**src/rtl/dcache_axi_wbuf.sv**
```systemverilog
// ---------------------------------------------------------------------------
// dcache_axi_wbuf
//
// Write-back buffer between the data-cache main FSM and the AXI write
// channels. The FSM captures either an evicted dirty line or a single
// uncached store word with wbuf_we. It then requests the write with w_req.
// The buffer issues one AW transfer, streams the W beats, and waits for the
// B response. After that it holds wrt_finish until the FSM clears it with
// wbuf_reset.
//
// Ports
//   clk, rstn              clock, asynchronous active-low reset
//   wbuf_we                capture wb_addr / wb_line / wb_strb (IDLE or DONE)
//   wbuf_reset             leave DONE, clear wrt_finish
//   wb_addr                line-aligned (cached) or byte (uncached) address
//   wb_line                line data, word i at bits [32i+31:32i]
//   wb_strb                byte strobe for an uncached single beat
//   w_req, w_length,       write request, beats-1, AXI size code
//   w_size
//   w_rdy                  one-cycle pulse on the AW handshake
//   wrt_finish             high from the B response until wbuf_reset
//   aw*/w*/b*              AXI4 write address, data and response channels
// ---------------------------------------------------------------------------
module dcache_axi_wbuf #(
    parameter int LINE_WORDS = 16,
    parameter int ADDR_W     = 32
) (
    input  logic                     clk,
    input  logic                     rstn,
    input  logic                     wbuf_we,
    input  logic                     wbuf_reset,
    input  logic [ADDR_W-1:0]        wb_addr,
    input  logic [LINE_WORDS*32-1:0] wb_line,
    input  logic [3:0]               wb_strb,
    input  logic                     w_req,
    input  logic [7:0]               w_length,
    input  logic [2:0]               w_size,
    output logic                     w_rdy,
    output logic                     wrt_finish,
    output logic [ADDR_W-1:0]        awaddr,
    output logic [7:0]               awlen,
    output logic [2:0]               awsize,
    output logic [1:0]               awburst,
    output logic                     awvalid,
    input  logic                     awready,
    output logic [31:0]              wdata,
    output logic [3:0]               wstrb,
    output logic                     wlast,
    output logic                     wvalid,
    input  logic                     wready,
    input  logic                     bvalid,
    output logic                     bready,
    input  logic [1:0]               bresp
);

    localparam int IDX_W = $clog2(LINE_WORDS);
    localparam int OFF_W = IDX_W + 2;
    localparam int CNT_W = IDX_W + 1;
    localparam logic [7:0]       MAX_LEN  = 8'(LINE_WORDS - 1);
    localparam logic [IDX_W-1:0] LAST_MAX = IDX_W'(LINE_WORDS - 1);

    typedef enum logic [2:0] {S_IDLE, S_AW, S_W, S_B, S_DONE} state_e;

    state_e                  state_q, state_d;
    logic [ADDR_W-1:0]       addr_q;
    logic [LINE_WORDS*32-1:0] line_q;
    logic [3:0]              strb_q;
    logic [ADDR_W-1:0]       awaddr_q, awaddr_d;
    logic [7:0]              awlen_q, awlen_d;
    logic [2:0]              awsize_q, awsize_d;
    logic [CNT_W-1:0]        cnt_q, cnt_d;

    logic                    busy;
    logic                    capture;
    logic [IDX_W-1:0]        last_idx;
    logic [IDX_W-1:0]        word_idx;
    logic                    wlast_c;
    logic [ADDR_W-1:0]       aligned_addr;

    // The response code carries no error path in this design.
    logic unused_bresp;
    assign unused_bresp = ^bresp;

    // The buffer contents are frozen while a transaction is in flight.
    assign busy    = (state_q == S_AW) || (state_q == S_W) || (state_q == S_B);
    assign capture = wbuf_we && !busy;

    // Burst lengths beyond a line are clamped so the counter always reaches
    // its last beat. The top counter bit is a guard that also ends the burst.
    assign last_idx = (awlen_q > MAX_LEN) ? LAST_MAX : awlen_q[IDX_W-1:0];
    assign wlast_c  = (cnt_q[IDX_W-1:0] == last_idx) || cnt_q[CNT_W-1];

    // A single-beat write takes the word that the byte address points at.
    assign word_idx = (awlen_q == 8'd0) ? awaddr_q[OFF_W-1:2] : cnt_q[IDX_W-1:0];

    assign aligned_addr = {addr_q[ADDR_W-1:OFF_W], {OFF_W{1'b0}}};

    always_ff @(posedge clk) begin
        if (capture) begin
            addr_q <= wb_addr;
            line_q <= wb_line;
            strb_q <= wb_strb;
        end
    end

    always_ff @(posedge clk or negedge rstn) begin
        if (!rstn) begin
            state_q  <= S_IDLE;
            awaddr_q <= '0;
            awlen_q  <= '0;
            awsize_q <= '0;
            cnt_q    <= '0;
        end else begin
            state_q  <= state_d;
            awaddr_q <= awaddr_d;
            awlen_q  <= awlen_d;
            awsize_q <= awsize_d;
            cnt_q    <= cnt_d;
        end
    end

    always_comb begin
        state_d    = state_q;
        awaddr_d   = awaddr_q;
        awlen_d    = awlen_q;
        awsize_d   = awsize_q;
        cnt_d      = cnt_q;
        w_rdy      = 1'b0;
        awvalid    = 1'b0;
        wvalid     = 1'b0;
        bready     = 1'b0;
        wrt_finish = 1'b0;
        wdata      = '0;
        wstrb      = '0;
        wlast      = 1'b0;

        case (state_q)
            S_IDLE: begin
                // A capture in the same cycle wins. The request is taken
                // on a later cycle, once the buffer holds the new data.
                if (w_req && !wbuf_we) begin
                    state_d  = S_AW;
                    awlen_d  = w_length;
                    awsize_d = w_size;
                    awaddr_d = (w_length != 8'd0) ? aligned_addr : addr_q;
                    cnt_d    = '0;
                end
            end
            S_AW: begin
                awvalid = 1'b1;
                if (awready) begin
                    w_rdy   = 1'b1;
                    state_d = S_W;
                end
            end
            S_W: begin
                wvalid = 1'b1;
                wdata  = line_q[{word_idx, 5'b0} +: 32];
                wstrb  = (awlen_q != 8'd0) ? 4'hF : strb_q;
                wlast  = wlast_c;
                if (wready) begin
                    if (wlast_c) begin
                        cnt_d   = '0;
                        state_d = S_B;
                    end else begin
                        cnt_d = cnt_q + 1'b1;
                    end
                end
            end
            S_B: begin
                bready = 1'b1;
                if (bvalid) begin
                    state_d = S_DONE;
                end
            end
            S_DONE: begin
                wrt_finish = 1'b1;
                if (wbuf_reset) begin
                    state_d = S_IDLE;
                end
            end
            default: state_d = S_IDLE;
        endcase
    end

    assign awaddr  = awaddr_q;
    assign awlen   = awlen_q;
    assign awsize  = awsize_q;
    assign awburst = 2'b01;

endmodule

```
**config.mk**
```make
export PLATFORM = ihp-sg13g2
export DESIGN_NAME = dcache_axi_wbuf
export DESIGN_NICKNAME = d
export VERILOG_FILES = /design/src/rtl/dcache_axi_wbuf.sv
export SDC_FILE = /design/constraint.sdc
export NUM_CORES = 1
export LEC_CHECK = 0
export BUFFER_PORTS_ARGS = -buffer_cell sg13g2_buf_2
export CAP_MARGIN = 20
export CELL_PAD_IN_SITES_DETAIL_PLACEMENT = 0
export CELL_PAD_IN_SITES_GLOBAL_PLACEMENT = 1
export CORE_MARGIN = 17
export CORE_UTILIZATION = 38
export CTS_CLUSTER_SIZE = 7
export DETAILED_ROUTE_END_ITERATION = 6
export GPL_ROUTABILITY_DRIVEN = 0
export PLACE_DENSITY_LB_ADDON = 0.1
export SLEW_MARGIN = 25
export SYNTH_ARGS = -nofsm -noshare
export SYNTH_HDL_FRONTEND = slang
export SYNTH_SLANG_ARGS = --single-unit
```
**constraint.sdc**
```tcl
create_clock -name clk -period 1.85 [get_ports clk]
set_clock_uncertainty 0.1 [all_clocks]
set_input_delay 0.37 -clock clk [delete_from_list [all_inputs] [get_ports clk]]
set_output_delay 0.37 -clock clk [all_outputs]
set_load 0.05 [all_outputs]
```
**ihp-sg13g2_excerpts/config.mk**
```make
# Excerpt of ihp-sg13g2/config.mk
# A value set with ?= is a default, which the design's own settings replace.
export DONT_USE_CELLS += \
sg13g2_lgcp_1 \
sg13g2_sighold \
sg13g2_slgcp_1 \
sg13g2_dfrbp_2
export MIN_ROUTING_LAYER    ?= Metal2
export MAX_ROUTING_LAYER    ?= Metal5
```
**ihp-sg13g2_excerpts/tech.lef**
```lef
# Excerpt of ihp-sg13g2/lef/sg13g2_tech.lef
LAYER Metal1
  TYPE ROUTING ;
  DIRECTION HORIZONTAL ;
  PITCH 0.42 ;
  WIDTH 0.16 ;
END Metal1
LAYER Metal2
  TYPE ROUTING ;
  DIRECTION VERTICAL ;
  PITCH 0.48 ;
  WIDTH 0.20 ;
END Metal2
LAYER Metal3
  TYPE ROUTING ;
  DIRECTION HORIZONTAL ;
  PITCH 0.42 ;
  WIDTH 0.20 ;
END Metal3
LAYER Metal4
  TYPE ROUTING ;
  DIRECTION VERTICAL ;
  PITCH 0.48 ;
  WIDTH 0.20 ;
END Metal4
LAYER Metal5
  TYPE ROUTING ;
  DIRECTION HORIZONTAL ;
  PITCH 0.42 ;
  WIDTH 0.20 ;
END Metal5
# Excerpt of ihp-sg13g2/lef/sg13g2_stdcell.lef
SITE CoreSite
  CLASS CORE ;
  SIZE 0.48 BY 3.78 ;
END CoreSite
```
**ihp-sg13g2_excerpts/setRC.tcl**
```tcl
# Excerpt of ihp-sg13g2/setRC.tcl
# kohm/um and pF/um, for estimates until the routed wires are extracted.
set_layer_rc -layer Metal2 -resistance 2.53519E-03 -capacitance 1.69121E-04
set_layer_rc -layer Metal3 -resistance 1.54329E-03 -capacitance 1.82832E-04
set_layer_rc -layer Metal4 -resistance 6.31424E-04 -capacitance 1.66454E-04
set_layer_rc -layer Metal5 -resistance 6.84051E-04 -capacitance 8.57431E-05
set_wire_rc -signal -resistance 2.07259E-03 -capacitance 1.73072E-04
set_wire_rc -clock -resistance 2.48603E-03 -capacitance 1.44812E-04
```
**ihp-sg13g2_excerpts/cells.lib**
```liberty
/* An excerpt, not the whole library; the values are those that the flow read. Cells: for some kinds
   of gate, the type with the most total area after synthesis of the first run. It also covers part
   of the worst setup path after synthesis of the first run. Delay tables are given for some arcs of
   that path. Everything else is left out. */
/* ihp-sg13g2/lib/sg13g2_stdcell_typ_1p20V_25C.lib */
library (sg13g2_stdcell_typ_1p20V_25C) {
  delay_model : table_lookup;
  capacitive_load_unit (1,pf);
  leakage_power_unit : "1pW";
  time_unit : "1ns";
  voltage_unit : "1V";
  nom_temperature : 25;
  nom_voltage : 1.2;
  operating_conditions (sg13g2_stdcell_typ_1p20V_25C) {
    process : 1;
    temperature : 25;
    voltage : 1.2;
  }
  lu_table_template (TIMING_DELAY_7x7ds1) {
    variable_1 : input_net_transition;
    variable_2 : total_output_net_capacitance;
  }
  cell (sg13g2_a21oi_1) {
    area : 9.072;
    cell_leakage_power : 114.477;
    pin (Y) {
      direction : "output";
      function : "!((A1*A2)+B1)";
      max_capacitance : 0.3;
    }
    pin (A1) {
      direction : "input";
      capacitance : 0.00301392;
    }
    pin (A2) {
      direction : "input";
      capacitance : 0.00304949;
    }
    pin (B1) {
      direction : "input";
      capacitance : 0.00287829;
    }
  }
  cell (sg13g2_dfrbpq_1) {
    area : 48.9888;
    cell_leakage_power : 510.516;
    pin (Q) {
      direction : "output";
      function : "IQ";
      max_capacitance : 0.3;
      timing () {
        related_pin : "CLK";
        timing_sense : non_unate;
        timing_type : rising_edge;
        cell_fall (TIMING_DELAY_7x7ds1) {
          index_1 ("0.0186, 0.0966, 0.174, 0.3294, 0.6408, 1.263, 2.5074");
          index_2 ("0.001, 0.0234, 0.039, 0.0648, 0.108, 0.18, 0.3");
          values ( \
            "0.154285, 0.209118, 0.243731, 0.300859, 0.396453, 0.555453, 0.820278", \
            "0.191894, 0.246853, 0.281603, 0.338701, 0.434144, 0.593605, 0.857955", \
            "0.217177, 0.272107, 0.306819, 0.363899, 0.459339, 0.618299, 0.883161", \
            "0.253708, 0.308658, 0.343414, 0.400468, 0.495945, 0.654813, 0.919667", \
            "0.304544, 0.359502, 0.394272, 0.451322, 0.546755, 0.705678, 0.97054", \
            "0.373717, 0.428682, 0.463415, 0.520528, 0.615938, 0.774976, 1.03977", \
            "0.460282, 0.51517, 0.549932, 0.607023, 0.702482, 0.861511, 1.12629" \
          );
        }
      }
    }
    pin (CLK) {
      direction : "input";
      capacitance : 0.00276968;
    }
    pin (D) {
      direction : "input";
      capacitance : 0.00141962;
    }
    pin (RESET_B) {
      direction : "input";
      capacitance : 0.00508666;
    }
    ff (IQ,IQN) {
      clear : "RESET_B'";
      clocked_on : "CLK";
      next_state : "D";
    }
  }
  cell (sg13g2_mux2_1) {
    area : 18.144;
    cell_leakage_power : 246.339;
    pin (X) {
      direction : "output";
      function : "(!S*A0)+(S*A1)";
      max_capacitance : 0.3;
    }
    pin (A0) {
      direction : "input";
      capacitance : 0.00278055;
    }
    pin (A1) {
      direction : "input";
      capacitance : 0.00288461;
    }
    pin (S) {
      direction : "input";
      capacitance : 0.00505031;
    }
  }
  cell (sg13g2_nand3_1) {
    area : 9.072;
    cell_leakage_power : 87.1848;
    pin (Y) {
      direction : "output";
      function : "!(A*B*C)";
      max_capacitance : 0.3;
    }
    pin (A) {
      direction : "input";
      capacitance : 0.00287977;
    }
    pin (B) {
      direction : "input";
      capacitance : 0.00300949;
    }
    pin (C) {
      direction : "input";
      capacitance : 0.00297917;
    }
  }
  cell (sg13g2_o21ai_1) {
    area : 9.072;
    cell_leakage_power : 126.64;
    pin (Y) {
      direction : "output";
      function : "!((A1+A2)*B1)";
      max_capacitance : 0.3;
      timing () {
        related_pin : "A2";
        timing_sense : negative_unate;
        timing_type : combinational;
        cell_rise (TIMING_DELAY_7x7ds1) {
          index_1 ("0.0186, 0.0966, 0.174, 0.3294, 0.6408, 1.263, 2.5074");
          index_2 ("0.001, 0.0234, 0.039, 0.0648, 0.108, 0.18, 0.3");
          values ( \
            "0.0584838, 0.216364, 0.323736, 0.501108, 0.797254, 1.29094, 2.11355", \
            "0.0878974, 0.251992, 0.359716, 0.537206, 0.834034, 1.32767, 2.1505", \
            "0.108542, 0.286795, 0.394957, 0.572486, 0.869307, 1.3633, 2.186", \
            "0.138326, 0.351492, 0.466028, 0.646014, 0.942668, 1.43697, 2.25916", \
            "0.182284, 0.454787, 0.590403, 0.787454, 1.09313, 1.58775, 2.4096", \
            "0.246029, 0.602823, 0.773941, 1.01491, 1.36082, 1.8818, 2.7062", \
            "0.341258, 0.812032, 1.03885, 1.34698, 1.78162, 2.39048, 3.28783" \
          );
        }
      }
    }
    pin (A1) {
      direction : "input";
      capacitance : 0.00337155;
    }
    pin (A2) {
      direction : "input";
      capacitance : 0.0033406;
    }
    pin (B1) {
      direction : "input";
      capacitance : 0.00320963;
    }
  }
}
```
======== Cells and area after synthesis of the first run, for the excerpt's cell types ========
instances and area
  cell              number  area of all instances (um2)
  dfrbpq_1          599     29,344.3
  mux2_1            691     12,537.5
  nand3_1           354     3,211.5
  a21oi_1           169     1,533.2
  o21ai_1           150     1,360.8
  other types (33)  1,009   10,537.4
  total             2,972   58,524.6

======== Slew, load and delay along the worst setup path after synthesis of the first run ========
OpenSTA, ideal clock, no wires.
launch
  path kind ............................... register to output
  launch clock arrival .................... 0.0000 ns
arc by arc
  cell      pins      transitions   slew at the input (ns)  load (pF)  cell delay (ns)  arrival at the output (ns)
  dfrbpq_1  CLK to Q  rise to fall  0.0000                  0.0584     0.2777           0.2777
  buf_8     A to X    fall to fall  0.1830                  0.0168     0.1329           0.4106
  or4_1     A to X    fall to fall  0.0288                  0.0084     0.2186           0.6292
  buf_8     A to X    fall to fall  0.0594                  0.0337     0.0941           0.7232
  o21ai_1   A2 to Y   fall to rise  0.0294                  0.0087     0.1172           0.8404
  buf_8     A to X    rise to rise  0.1222                  0.0415     0.1181           0.9585
  nand2_2   B to Y    rise to fall  0.0383                  0.0036     0.0453           1.0038
  buf_4     A to X    fall to fall  0.0330                  0.0373     0.0946           1.0984
  buf_8     A to X    fall to fall  0.0431                  0.0667     0.0980           1.1963
  mux4_1    S0 to X   fall to fall  0.0408                  0.0029     0.1643           1.3606
  nand2_1   B to Y    fall to rise  0.0381                  0.0029     0.0388           1.3993
  nand3_1   A to Y    rise to fall  0.0324                  0.0500     0.3454           1.7448
end of the path
  data arrival time ....................... 1.7448 ns
  required time ........................... 1.3800 ns
  slack ................................... -0.3648 ns

==> reports/qor.csv, run 1 <==
stage,metric,value,unit
run_status,run status,"complete, but fails checks",
run_status,violated checks,"max-fanout violations, negative setup slack",
clocking,CTS H-Tree Depth,4,
clocking,cell chosen for the clock root,buf_16,
finish,final net count,5242,
logic_synthesis,library cell with the highest instance count after synthesis,mux2_1,
sta,minimum setup slack in the final design,-0.9009,ns
placement,count of buffers inserted at the top-level ports,651,
placement,Placed Cells,4517,
floorplan,Initial Util,0.3833,
floorplan,Floorplan Core Area,152700,sq um
finish,number of filler cells placed in the layout,8522,
route,Metal3 wire len,78290,um
grt,maximum number of pins on one net before global-route repair,17,
logic_synthesis,top-area cell type share of the netlist area,0.5014,
floorplan,chip height,426.4,um
power,internal portion of total power,46.17,mW
logic_synthesis,number of different library cells in the post-synthesis netlist,38,
route,vias,26520,
sta,Final Hold Violating Endpoints,0,
grt,Metal2 track demand over resource in global routing,0.2707,
sta,Relative slew margins,0.7628,
route,DRT Pass-1 Iters,5,
finish,Antenna Cells,0,
sta,setup violators final,43,
clocking,TritonCTS Buffers,103,
logic_synthesis,Mapped Avg Cell Area,19.69,sq um
sta,achievable frequency,363.5,MHz
grt,wire length of the first global-routing pass,233600,um
clocking,Max clock buf depth,3,
sta,pins over their slew limit,0,
logic_synthesis,top post-synthesis cells by count,"mux2_1 (691), dfrbpq_1 (599), nand3_1 (354)",
floorplan,Die Span X,426.4,um
worst_setup_path,Critical Path End Type,primary output,
route,Metal2 Wirelength,85850,um
clocking,clock slew at the register clock pins of the worst setup and hold paths,0.02,ns
route,number of antenna-violating nets in the routed design,0,
finish,layout cell share with drive strength beyond 1,0.2520,
sta,shortest clock period the worst path allows after layout,2.751,ns
floorplan,number of top-level pins,656,
worst_setup_path,category of the critical setup timing path,reg -> out,
sta,worst-margin pin slew,0.5947,ns
finish,"Core Util, Final",0.5248,
grt,antenna violations before repair,0,
logic_synthesis,leading post-synthesis cells by cell area,"dfrbpq_1 (50%), mux2_1 (21%), nand3_1 (5.5%)",
logic_synthesis,biggest area consumer among synthesized cells,dfrbpq_1,
worst_hold_path,worst hold path type,in -> reg,
power,proportion of total power due to net switching,0.2628,
clocking,number of clock sinks seen by CTS,599,
finish,Finished Layout Cells,4691,
power,logic gate share of total power,0.313,
power,power per cell area,781.7,nW/um^2
placement,HPWL after detailed placement,139700,um
route,vias per cell,5.654,
worst_setup_path,required time at the endpoint of the critical path,1.38,ns
power,static leakage power,5161,nW
power,net switching power figure,16.46,mW
grt,vias in the first global route,28440,
grt,Metal3 usage,0.1984,
sta,post-route clock period utilization,1.487,
clocking,TritonCTS clock tree,done,
logic_synthesis,Synth Flop Type,dfrbpq_1,
grt,GRT Max-Usage Layer,Metal2,
route,Routed Wire Length,167600,um
route,detailed-route wire length per cell,35.73,um
floorplan,Tap Count,0,
sta,setup repair after global routing missed its margin,true,
route,DRC violations left,0,
power,relative contribution of the clock network to total power,0.212,
logic_synthesis,post-synthesis instance total,2972,
route,initial drt markers,1485,
worst_setup_path,kind of start point of the critical path,flop,
power,power consumption,62.63,mW
floorplan,full die area,181900,sq um
clocking,insertion delay to the later sink of the worst-skew pair,0.35,ns
logic_synthesis,Synth Cell Area,58530,sq um
logic_synthesis,Seq cells post-synth,599,
logic_synthesis,count of synthesis-stage warnings from yosys,1,
power,worst ir drop on vdd,11.70,mV
route,DR WL Metal4,3449,um
grt,overall routing resource usage,0.1161,
sta,max-fanout violation count,1,
logic_synthesis,post-synthesis sequential area ratio,0.5014,
flow_run,Max-cap violations,0,
worst_setup_path,arrival time of data at the critical path endpoint,2.28,ns
finish,area grow syn2layout,36.90,%
floorplan,number of placement rows,103,
grt,total global routing overflow,0,
sta,hold slack final,0.1089,ns
worst_setup_path,maximum fanout count along the critical path,3,
grt,global-route track usage on Metal4,0.001580,
power,relative contribution of sequential cells to total power,0.475,
-- layout by cell type, fill, tap and decap left out, types with 76 or more instances in the layout --
cell type	instances
mux2_1	690
buf_2	744
buf_4	76
buf_8	175
nand2_1	175
nand2b_1	154
dfrbpq_1	594
nand3_1	354
a21oi_1	155
buf_1	334
tiehi	549
o21ai_1	150
buf_16	133
-- repair_timing --
| action | in CTS | in global routing |
|---|---|---|
| hold endpoints to repair | 1 | 0 |
| setup buffers | 38 | 18 |
| endpoints found under the setup margin | 43 | 43 |
| resized for setup | 125 | 73 |
| pin swaps | 55 | 54 |
| hold buffers | 1 | 0 |
-- power groups by stage --
stage	registers, mW	logic (mW)	clock network, mW
5_1_grt	30.4	21.1	13.9
2_1_floorplan	28.8	12.1	0
3_5_place_dp	30.0	18.3	0
3_3_place_gp	29.9	18.3	0
6_report	29.8	19.6	13.3
4_1_cts	29.9	19.4	13.4
-- per-stage QoR --
step	setup TNS [ns]	setup slack, ns	cell area [sq um]
after detailed placement	-13.34	-0.6543	72990
after floorplan	-7.185	-0.2848	62650
final	-25.50	-0.9009	80120
after global placement	-12.74	-0.6472	72990
after CTS	-29.18	-0.9945	79480
after global routing	-34.02	-1.079	80120
-- state kept, by name, summed over array words and instances (netlist names) --
register	cells
state_q	3
awsize	3
awlen	8
awaddr	32
addr_q	32
cnt_q	5
line_q	512
strb_q	4
-- path summary, 6_finish.rpt --
| kind | startpoint | to | slack (ns) | cells past startpoint |
|---|---|---|---|---|
| worst max-delay path | awlen[6] | wdata[18] | -0.90 | 11 |
| worst min-delay path | wb_line[55] | line_q[55] | 0.11 | 2 |
| worst max register to register | awlen[6] | cnt_q[2] | -0.17 | 16 |
| worst min register to register | addr_q[4] | awaddr[4] | 0.20 | 2 |
| max in group asynchronous | rstn | cnt_q[1] | 1.03 | 3 |
| min in group asynchronous | rstn | awaddr[21] | 0.17 | 1 |
-- layer usage --
metal / vias to the layer above / part of all wire
Metal5: - / 0.000084
Metal4: 4 / 0.021
Metal3: 405 / 0.47
Metal2: 12070 / 0.51
Metal1: 14050 / -
-- worst max-delay path: stages, from the launching register on --
cell      delay (ns)
dfrbpq_1        0.18
or4_1           0.29
buf_8           0.11
nor2_2          0.06
nand3_1         0.12
buf_8           0.12
buf_8           0.07
a221oi_1        0.50
buf_4           0.25
o21ai_1         0.06
nand3_1         0.08
buf_8           0.11
-- area by class of cell --
class	instances	area, sq um	area share
clock buffer	123	5215	0.06508
multi-input combinational	2051	26160	0.3265
tie	550	3992	0.04982
inverter	28	166.9	0.002083
timing repair buffer	1340	15240	0.1902
sequential	599	29350	0.3664
-- cells by family after synthesis --
logic type,synth area share
AOI/OAI and AO/OA,0.07278
DFF,0.5014
muxes,0.2318
other,0.0002480
buffers and inverters,0.05460
xor gates and xnor gates,0.0004960
and+or+nand+nor,0.1387
No activity file was read; power rests on OpenSTA's default activity.
==> inputs of run 2 (changes only) <==
Settings changed: TNS_END_PERCENT set to 20.
==> reports/qor.csv, run 2 (synthesis gave the netlist of run 1 again) <==
stage,metric,value,unit,change
floorplan,number of placement rows,103,,unchanged
sta,Relative slew margins,0.8497,,was 0.7628
floorplan,chip height,426.4,um,unchanged
clocking,Max clock buf depth,3,,unchanged
floorplan,Initial Util,0.3833,,unchanged
finish,most used cells in the layout excluding fill and tap cells,"buf_2 (753), mux2_1 (689), dfrbpq_1 (591)",,"was buf_2 (744), mux2_1 (690), dfrbpq_1 (594)"
finish,most frequent standard cell in the layout excluding fill and tap cells,buf_2,,unchanged
floorplan,Floorplan Core Area,152700,sq um,unchanged
worst_setup_path,kind of start point of the critical path,flop,,unchanged
power,static leakage power,4844,nW,was 5161 nW
clocking,insertion delay to the later sink of the worst-skew pair,0.36,ns,was 0.35 ns
clocking,TritonCTS clock tree,done,,unchanged
power,power per cell area,717.6,nW/um^2,was 781.7 nW/um^2
finish,Finished Layout Cells,5246,,was 4691
sta,shortest clock period the worst path allows after layout,2.739,ns,was 2.751 ns
route,DRC violations left,0,,unchanged
flow_run,Max-cap violations,0,,unchanged
worst_hold_path,start point of the worst hold path,wb_line[171],,was wb_line[55]
route,vias per cell,5.547,,was 5.654
worst_setup_path,Critical Path End Type,primary output,,unchanged
route,initial drt markers,1315,,was 1485
worst_setup_path,category of the critical setup timing path,reg -> out,,unchanged
route,detailed-route wire length per cell,34.05,um,was 35.73 um
finish,Antenna Cells,0,,unchanged
grt,vias in the first global route,28920,,was 28440
finish,layout cell share with drive strength beyond 1,0.2226,,was 0.2520
floorplan,Die Span X,426.4,um,unchanged
worst_hold_path,worst hold path type,in -> reg,,unchanged
sta,achievable frequency,365.1,MHz,was 363.5 MHz
grt,overall routing resource usage,0.1199,,was 0.1161
sta,Final Hold Violating Endpoints,0,,unchanged
worst_setup_path,launch point of the worst path,awlen[3],,was awlen[6]
worst_setup_path,required time at the endpoint of the critical path,1.38,ns,about the same
run_status,violated checks,"max-fanout violations, negative setup slack",,unchanged
sta,setup repair after global routing missed its margin,true,,unchanged
placement,count of buffers inserted at the top-level ports,651,,unchanged
route,DRT Pass-1 Iters,5,,unchanged
clocking,CTS H-Tree Depth,4,,unchanged
placement,HPWL after detailed placement,142800,um,was 139700 um
power,worst ir drop on vdd,41.55,mV,was 11.70 mV
finish,final net count,5797,,was 5242
clocking,TritonCTS Buffers,103,,unchanged
floorplan,Tap Count,0,,unchanged
sta,setup violators final,37,,was 43
finish,Largest Register,line_q,,unchanged
run_status,run status,"complete, but fails checks",,unchanged
finish,area grow syn2layout,51.15,%,was 36.90%
finish,Largest register FFs,512,,unchanged
grt,maximum number of pins on one net before global-route repair,17,,unchanged
clocking,clock slew at the register clock pins of the worst setup and hold paths,0.03,ns,was 0.02 ns
clocking,number of clock sinks seen by CTS,599,,unchanged
worst_setup_path,maximum fanout count along the critical path,4,,was 3
sta,pins over their slew limit,0,,unchanged
route,vias,29100,,was 26520
placement,Placed Cells,4565,,was 4517
sta,minimum setup slack in the final design,-0.8891,ns,was -0.9009 ns
worst_setup_path,arrival time of data at the critical path endpoint,2.27,ns,was 2.28 ns
clocking,cell chosen for the clock root,buf_16,,unchanged
grt,wire length of the first global-routing pass,241500,um,was 233600 um
route,Routed Wire Length,178600,um,was 167600 um
grt,antenna violations before repair,1,,was 0
floorplan,number of top-level pins,656,,unchanged
sta,max-fanout violation count,1,,unchanged
sta,post-route clock period utilization,1.481,,was 1.487
floorplan,full die area,181900,sq um,unchanged
sta,worst-margin pin slew,0.3768,ns,was 0.5947 ns
power,power consumption,63.48,mW,was 62.63 mW
worst_setup_path,FF-to-FF Start,cnt_q[0],,was awlen[6]
grt,total global routing overflow,0,,unchanged
sta,Total Neg Setup Slack,-25.60,ns,was -25.50 ns
route,number of antenna-violating nets in the routed design,0,,unchanged
run 2: cell count changes in the layout (fill, tap and decap cells not counted), sizes merged:
| cell | before | now |
|---|---|---|
| dlygate4sd3 | 1 | 513 |
| buf | 1462 | 1505 |
run 2: report_power, final:
| part | switching [mW] | internal, mW |
|---|---|---|
| logic | 9.16 | 11.4 |
| registers | 3.21 | 26.4 |
| clock network | 4.39 | 8.95 |
run 2: per-stage QoR:
stage / util / instance area [sq um] / worst slack (ns) / hold slack (ns)
after global placement: 0.4786 / 73080 / -0.6889 / 0.1874
after global routing: 0.5794 / 88460 / -1.139 / 0.0003431
after detailed placement: 0.4787 / 73090 / -0.7958 / 0.1963
final: 0.5794 / 88460 / -0.8891 / 0.1268
after floorplan: - / 62540 / -0.2920 / 0.1742
after CTS: 0.5406 / 82540 / -0.8488 / 0.0008494
run 2: what timing repair did:
| action | 4_1_cts | 5_1_grt |
|---|---|---|
| setup buffers | 33 | 17 |
| pin swaps | 63 | 40 |
| setup endpoints to repair | 37 | 60 |
| resized for setup | 154 | 52 |
| hold buffers | 180 | 333 |
| endpoints found under the hold margin | 180 | 332 |
run 2: final cells by class:
| type | instances | area, sq um |
|---|---|---|
| fillers | 7826 | 64220 |
| flip-flops and latches | 599 | 29360 |
| multi-input cells | 2051 | 26140 |
| repair buffers | 1895 | 23590 |
| clock buffers | 123 | 5215 |
| tie cells | 550 | 3992 |
| inverters | 28 | 165.1 |
run 2: final timing paths:
check                         endpoint  slack, ns  cells after the start
setup reg to reg              cnt_q[2]       0.13                     11
max in group asynchronous     cnt_q[2]       1.01                      3
setup / recovery             wdata[31]      -0.89                     14
min in group asynchronous   awaddr[27]       0.26                      2
hold / removal             line_q[171]       0.13                      2
hold reg to reg              awaddr[2]       0.20                      2
run 2: critical path: stages, from the launching register on:
cell      delay, ns
dfrbpq_2       0.18
or4_1          0.30
buf_2          0.13
nor2_2         0.09
buf_1          0.09
nand3_1        0.11
buf_8          0.12
buf_1          0.10
buf_4          0.09
a221oi_1       0.15
buf_2          0.15
o21ai_1        0.08
buf_8          0.10
nand3_1        0.10
buf_8          0.12
run 2: per-layer routing:
layer / track usage / part of all wire / wire [um] / up-vias
Metal3: 0.1921 / 0.43 / 76770 / 562
Metal5: 0 / 0.00015 / 27 / -
Metal2: 0.2969 / 0.55 / 97450 / 13370
Metal1: - / - / - / 15160
Metal4: 0.0002977 / 0.025 / 4393 / 4
==> inputs of run 3 (changes only) <==
--- a/config.mk
+++ b/config.mk
@@ -13,3 +13,3 @@
 export CORE_UTILIZATION = 38
-export CTS_CLUSTER_SIZE = 7
+export CTS_CLUSTER_SIZE = 6
 export DETAILED_ROUTE_END_ITERATION = 6
==> constraint.sdc (replaced) <==
create_clock -name clk -period 1.85 [get_ports clk]
set_clock_uncertainty 0.1 [all_clocks]
set_input_delay 0.0925 -clock clk [delete_from_list [all_inputs] [get_ports clk]]
set_output_delay 0.0925 -clock clk [all_outputs]
set_load 0.05 [all_outputs]
==> reports/qor.csv, run 3 (synthesis gave the netlist of run 1 again) <==
stage,metric,value,unit,change
run_status,run status,"complete, but fails checks",,unchanged
run_status,violated checks,"max-fanout violations, negative setup slack",,unchanged
sta,minimum setup slack in the final design,-0.6141,ns,was -0.8891 ns
worst_setup_path,Critical Path End Type,primary output,,unchanged
worst_setup_path,required time at the endpoint of the critical path,1.66,ns,was 1.38 ns
power,static leakage power,4827,nW,was 4844 nW
power,internal portion of total power,47.56,mW,was 46.71 mW
power,worst ir drop on vdd,14.21,mV,was 41.55 mV
clocking,CTS H-Tree Depth,4,,unchanged
finish,"Core Util, Final",0.5817,,was 0.5794
route,number of antenna-violating nets in the routed design,0,,unchanged
placement,count of buffers inserted at the top-level ports,651,,unchanged
worst_setup_path,path depth of the worst reg2reg path,9,,was 11
worst_hold_path,start point of the worst hold path,w_req,,was wb_line[171]
finish,number of filler cells placed in the layout,7793,,was 7826
clocking,TritonCTS Buffers,117,,was 103
placement,cell area reported after detailed placement,72680,sq um,was 73090 sq um
grt,total global routing overflow,0,,unchanged
clocking,clock slew at the register clock pins of the worst setup and hold paths,0.02,ns,was 0.03 ns
worst_setup_path,FF-to-FF Start,state_q[1],,was cnt_q[0]
floorplan,number of top-level pins,656,,unchanged
route,detailed-route wire length per cell,33.89,um,was 34.05 um
finish,Largest Register,line_q,,unchanged
worst_setup_path,buffer and inverter count on the worst path,7,,was 8
floorplan,full die area,181900,sq um,unchanged
sta,Relative slew margins,0.8430,,was 0.8497
power,power per cell area,725.6,nW/um^2,was 717.6 nW/um^2
finish,final net count,5807,,was 5797
clocking,number of clock sinks seen by CTS,599,,unchanged
power,logic gate share of total power,0.311,,was 0.324
sta,setup repair after global routing missed its margin,true,,unchanged
route,Routed Wire Length,178400,um,was 178600 um
clocking,insertion delay to the later sink of the worst-skew pair,0.36,ns,about the same
worst_setup_path,longest individual stage delay on the worst path,0.29,ns,was 0.30 ns
floorplan,Initial Util,0.3833,,unchanged
placement,HPWL after detailed placement,141700,um,was 142800 um
route,vias per cell,5.555,,was 5.547
worst_setup_path,critical path's slowest cell,or4_1,,unchanged
worst_hold_path,Worst Hold Endpoint,awaddr[1],,was line_q[171]
power,proportion of total power due to net switching,0.2619,,was 0.2640
worst_hold_path,hold path cells,5,,was 2
finish,most used cells in the layout excluding fill and tap cells,"buf_2 (750), mux2_1 (690), dfrbpq_1 (595)",,"was buf_2 (753), mux2_1 (689), dfrbpq_1 (591)"
grt,wire length of the first global-routing pass,250300,um,was 241500 um
clocking,TritonCTS clock tree,done,,unchanged
finish,multi-input gate area in the final layout,26110,sq um,was 26140 sq um
sta,post-route clock period utilization,1.332,,was 1.481
worst_setup_path,kind of start point of the critical path,flop,,unchanged
finish,layout cell share with drive strength beyond 1,0.2163,,was 0.2226
floorplan,Tap Count,0,,unchanged
worst_setup_path,crit-path leading delay family,buffers and inverters,,unchanged
floorplan,Die Span X,426.4,um,unchanged
sta,achievable frequency,405.8,MHz,was 365.1 MHz
finish,Antenna Cells,0,,unchanged
power,net switching power figure,16.87,mW,was 16.76 mW
sta,worst-margin pin slew,0.3936,ns,was 0.3768 ns
clocking,cell chosen for the clock root,buf_16,,unchanged
worst_setup_path,maximum fanout count along the critical path,8,,was 4
route,initial drt markers,1550,,was 1315
grt,vias in the first global route,30650,,was 28920
finish,area grow syn2layout,51.75,%,was 51.15%
worst_setup_path,cell seen most often among critical-path stages,buf_4,,was buf_8
sta,Final Hold Violating Endpoints,0,,unchanged
worst_setup_path,arrival time of data at the critical path endpoint,2.27,ns,about the same
floorplan,Floorplan Core Area,152700,sq um,unchanged
sta,max-fanout violation count,1,,unchanged
worst_setup_path,category of the critical setup timing path,reg -> out,,unchanged
floorplan,number of placement rows,103,,unchanged
route,DRC violations left,0,,unchanged
power,relative contribution of the clock network to total power,0.230,,was 0.210
worst_hold_path,worst hold path type,in -> reg,,unchanged
sta,shortest clock period the worst path allows after layout,2.464,ns,was 2.739 ns
sta,pins over their slew limit,0,,unchanged
flow_run,Max-cap violations,0,,unchanged
worst_setup_path,endpoint of the lowest-slack register-to-register path,line_q[209],,was cnt_q[2]
grt,maximum number of pins on one net before global-route repair,17,,unchanged
route,DRT Pass-1 Iters,5,,unchanged
finish,post-route cell area,88810,sq um,was 88460 sq um
grt,antenna violations before repair,3,,was 1
grt,overall routing resource usage,0.1234,,was 0.1199
floorplan,chip height,426.4,um,unchanged
worst_setup_path,cells along the critical path,"or4_1, buf_2, nor2_2, buf_1, nand3_1, buf_4, buf_4, buf_1, a221oi_1, buf_2, o21ai_1, nand3_1, buf_4",,"was or4_1, buf_2, nor2_2, buf_1, nand3_1, buf_8, buf_1, buf_4, a221oi_1, buf_2, o21ai_1, buf_8, nand3_1, buf_8"
finish,most frequent standard cell in the layout excluding fill and tap cells,buf_2,,unchanged
clocking,Max clock buf depth,3,,unchanged
power,relative contribution of sequential cells to total power,0.459,,was 0.466
route,vias,29250,,was 29100
finish,Largest register FFs,512,,unchanged
sta,setup violators final,36,,was 37
worst_setup_path,setup slack of the worst register-to-register path,0.20,ns,was 0.13 ns
finish,Reg area,29350,sq um,was 29360 sq um
## run 3: cell types whose count changed in the layout (fill, tap and decap cells not counted), moves of 3 or more
cell           previous run  this run
and4_2                    4         1
buf_16                  136       142
buf_4                    90       104
buf_2                   753       750
dlygate4sd3_1           513       565
and4_1                   13        16
buf_1                   385       367
dfrbpq_2                  8         4
dfrbpq_1                591       595
buf_8                   141       108
## run 3: final cells by class
type	instances	area share
Clock buffer	145	0.06719
Clock inverter	1	0.00006129
Inverter	28	0.001859
Multi-Input combinational cell	2051	0.2939
Sequential cell	599	0.3305
Tie cell	550	0.04495
Timing Repair Buffer	1891	0.2615
## run 3: timing repair
action	CTS	global route
endpoints found under the setup margin	38	45
setup buffers	15	17
pin swaps	38	32
resized for setup	66	50
endpoints found under the hold margin	570	0
gates cloned	0	0
hold buffers	565	0
## run 3: power groups by stage
stage | Sequential (mW) | Combinational [mW] | Clock, mW
after floorplan | 28.8 | 12.1 | 0
after global placement | 29.7 | 18.6 | 0
after detailed placement | 29.8 | 18.6 | 0
after CTS | 29.6 | 19.9 | 14.9
after global routing | 30.2 | 21.5 | 15.4
final | 29.6 | 20.0 | 14.8
## run 3: worst min-delay path: stages
cell     delay [ns]
buf_2          0.06
and2_1         0.08
and4_1         0.14
a22oi_1        0.09
inv_1          0.03
## run 3: worst max-delay path by stage
stage	startpoint	cells after the start	endpoint	slack (ns)
global route	awlen[6]	16	wdata[30]	-0.82
detailed placement	awlen[6]	14	wdata[8]	-0.62
floorplan	awlen[2]	11	wdata[19]	-0.01
CTS	awlen[4]	16	wdata[30]	-0.69
global placement	awlen[6]	11	wdata[8]	-0.41
finish	awlen[1]	13	wdata[17]	-0.61
## run 3: layer usage
layer,track usage,wire length (um)
Metal2,0.3084,96780
Metal3,0.1947,77110
Metal4,0.001466,4468
Metal5,0,70
## run 3: stage by stage
stage          instances  setup TNS [ns]  power (mW)  setup slack (ns)  hold WS [ns]
2_1_floorplan       3520         -0.1378       40.92          -0.01455       0.07342
4_1_cts             5248          -20.12       64.48           -0.6879      0.001119
3_3_place_gp        4521          -7.579       48.26           -0.4088        0.1591
3_5_place_dp        4524          -10.02       48.32           -0.6213        0.1586
5_1_grt             5265          -24.39       67.18           -0.8180       0.01621
6_report            5265          -17.04       64.44           -0.6141       0.08054
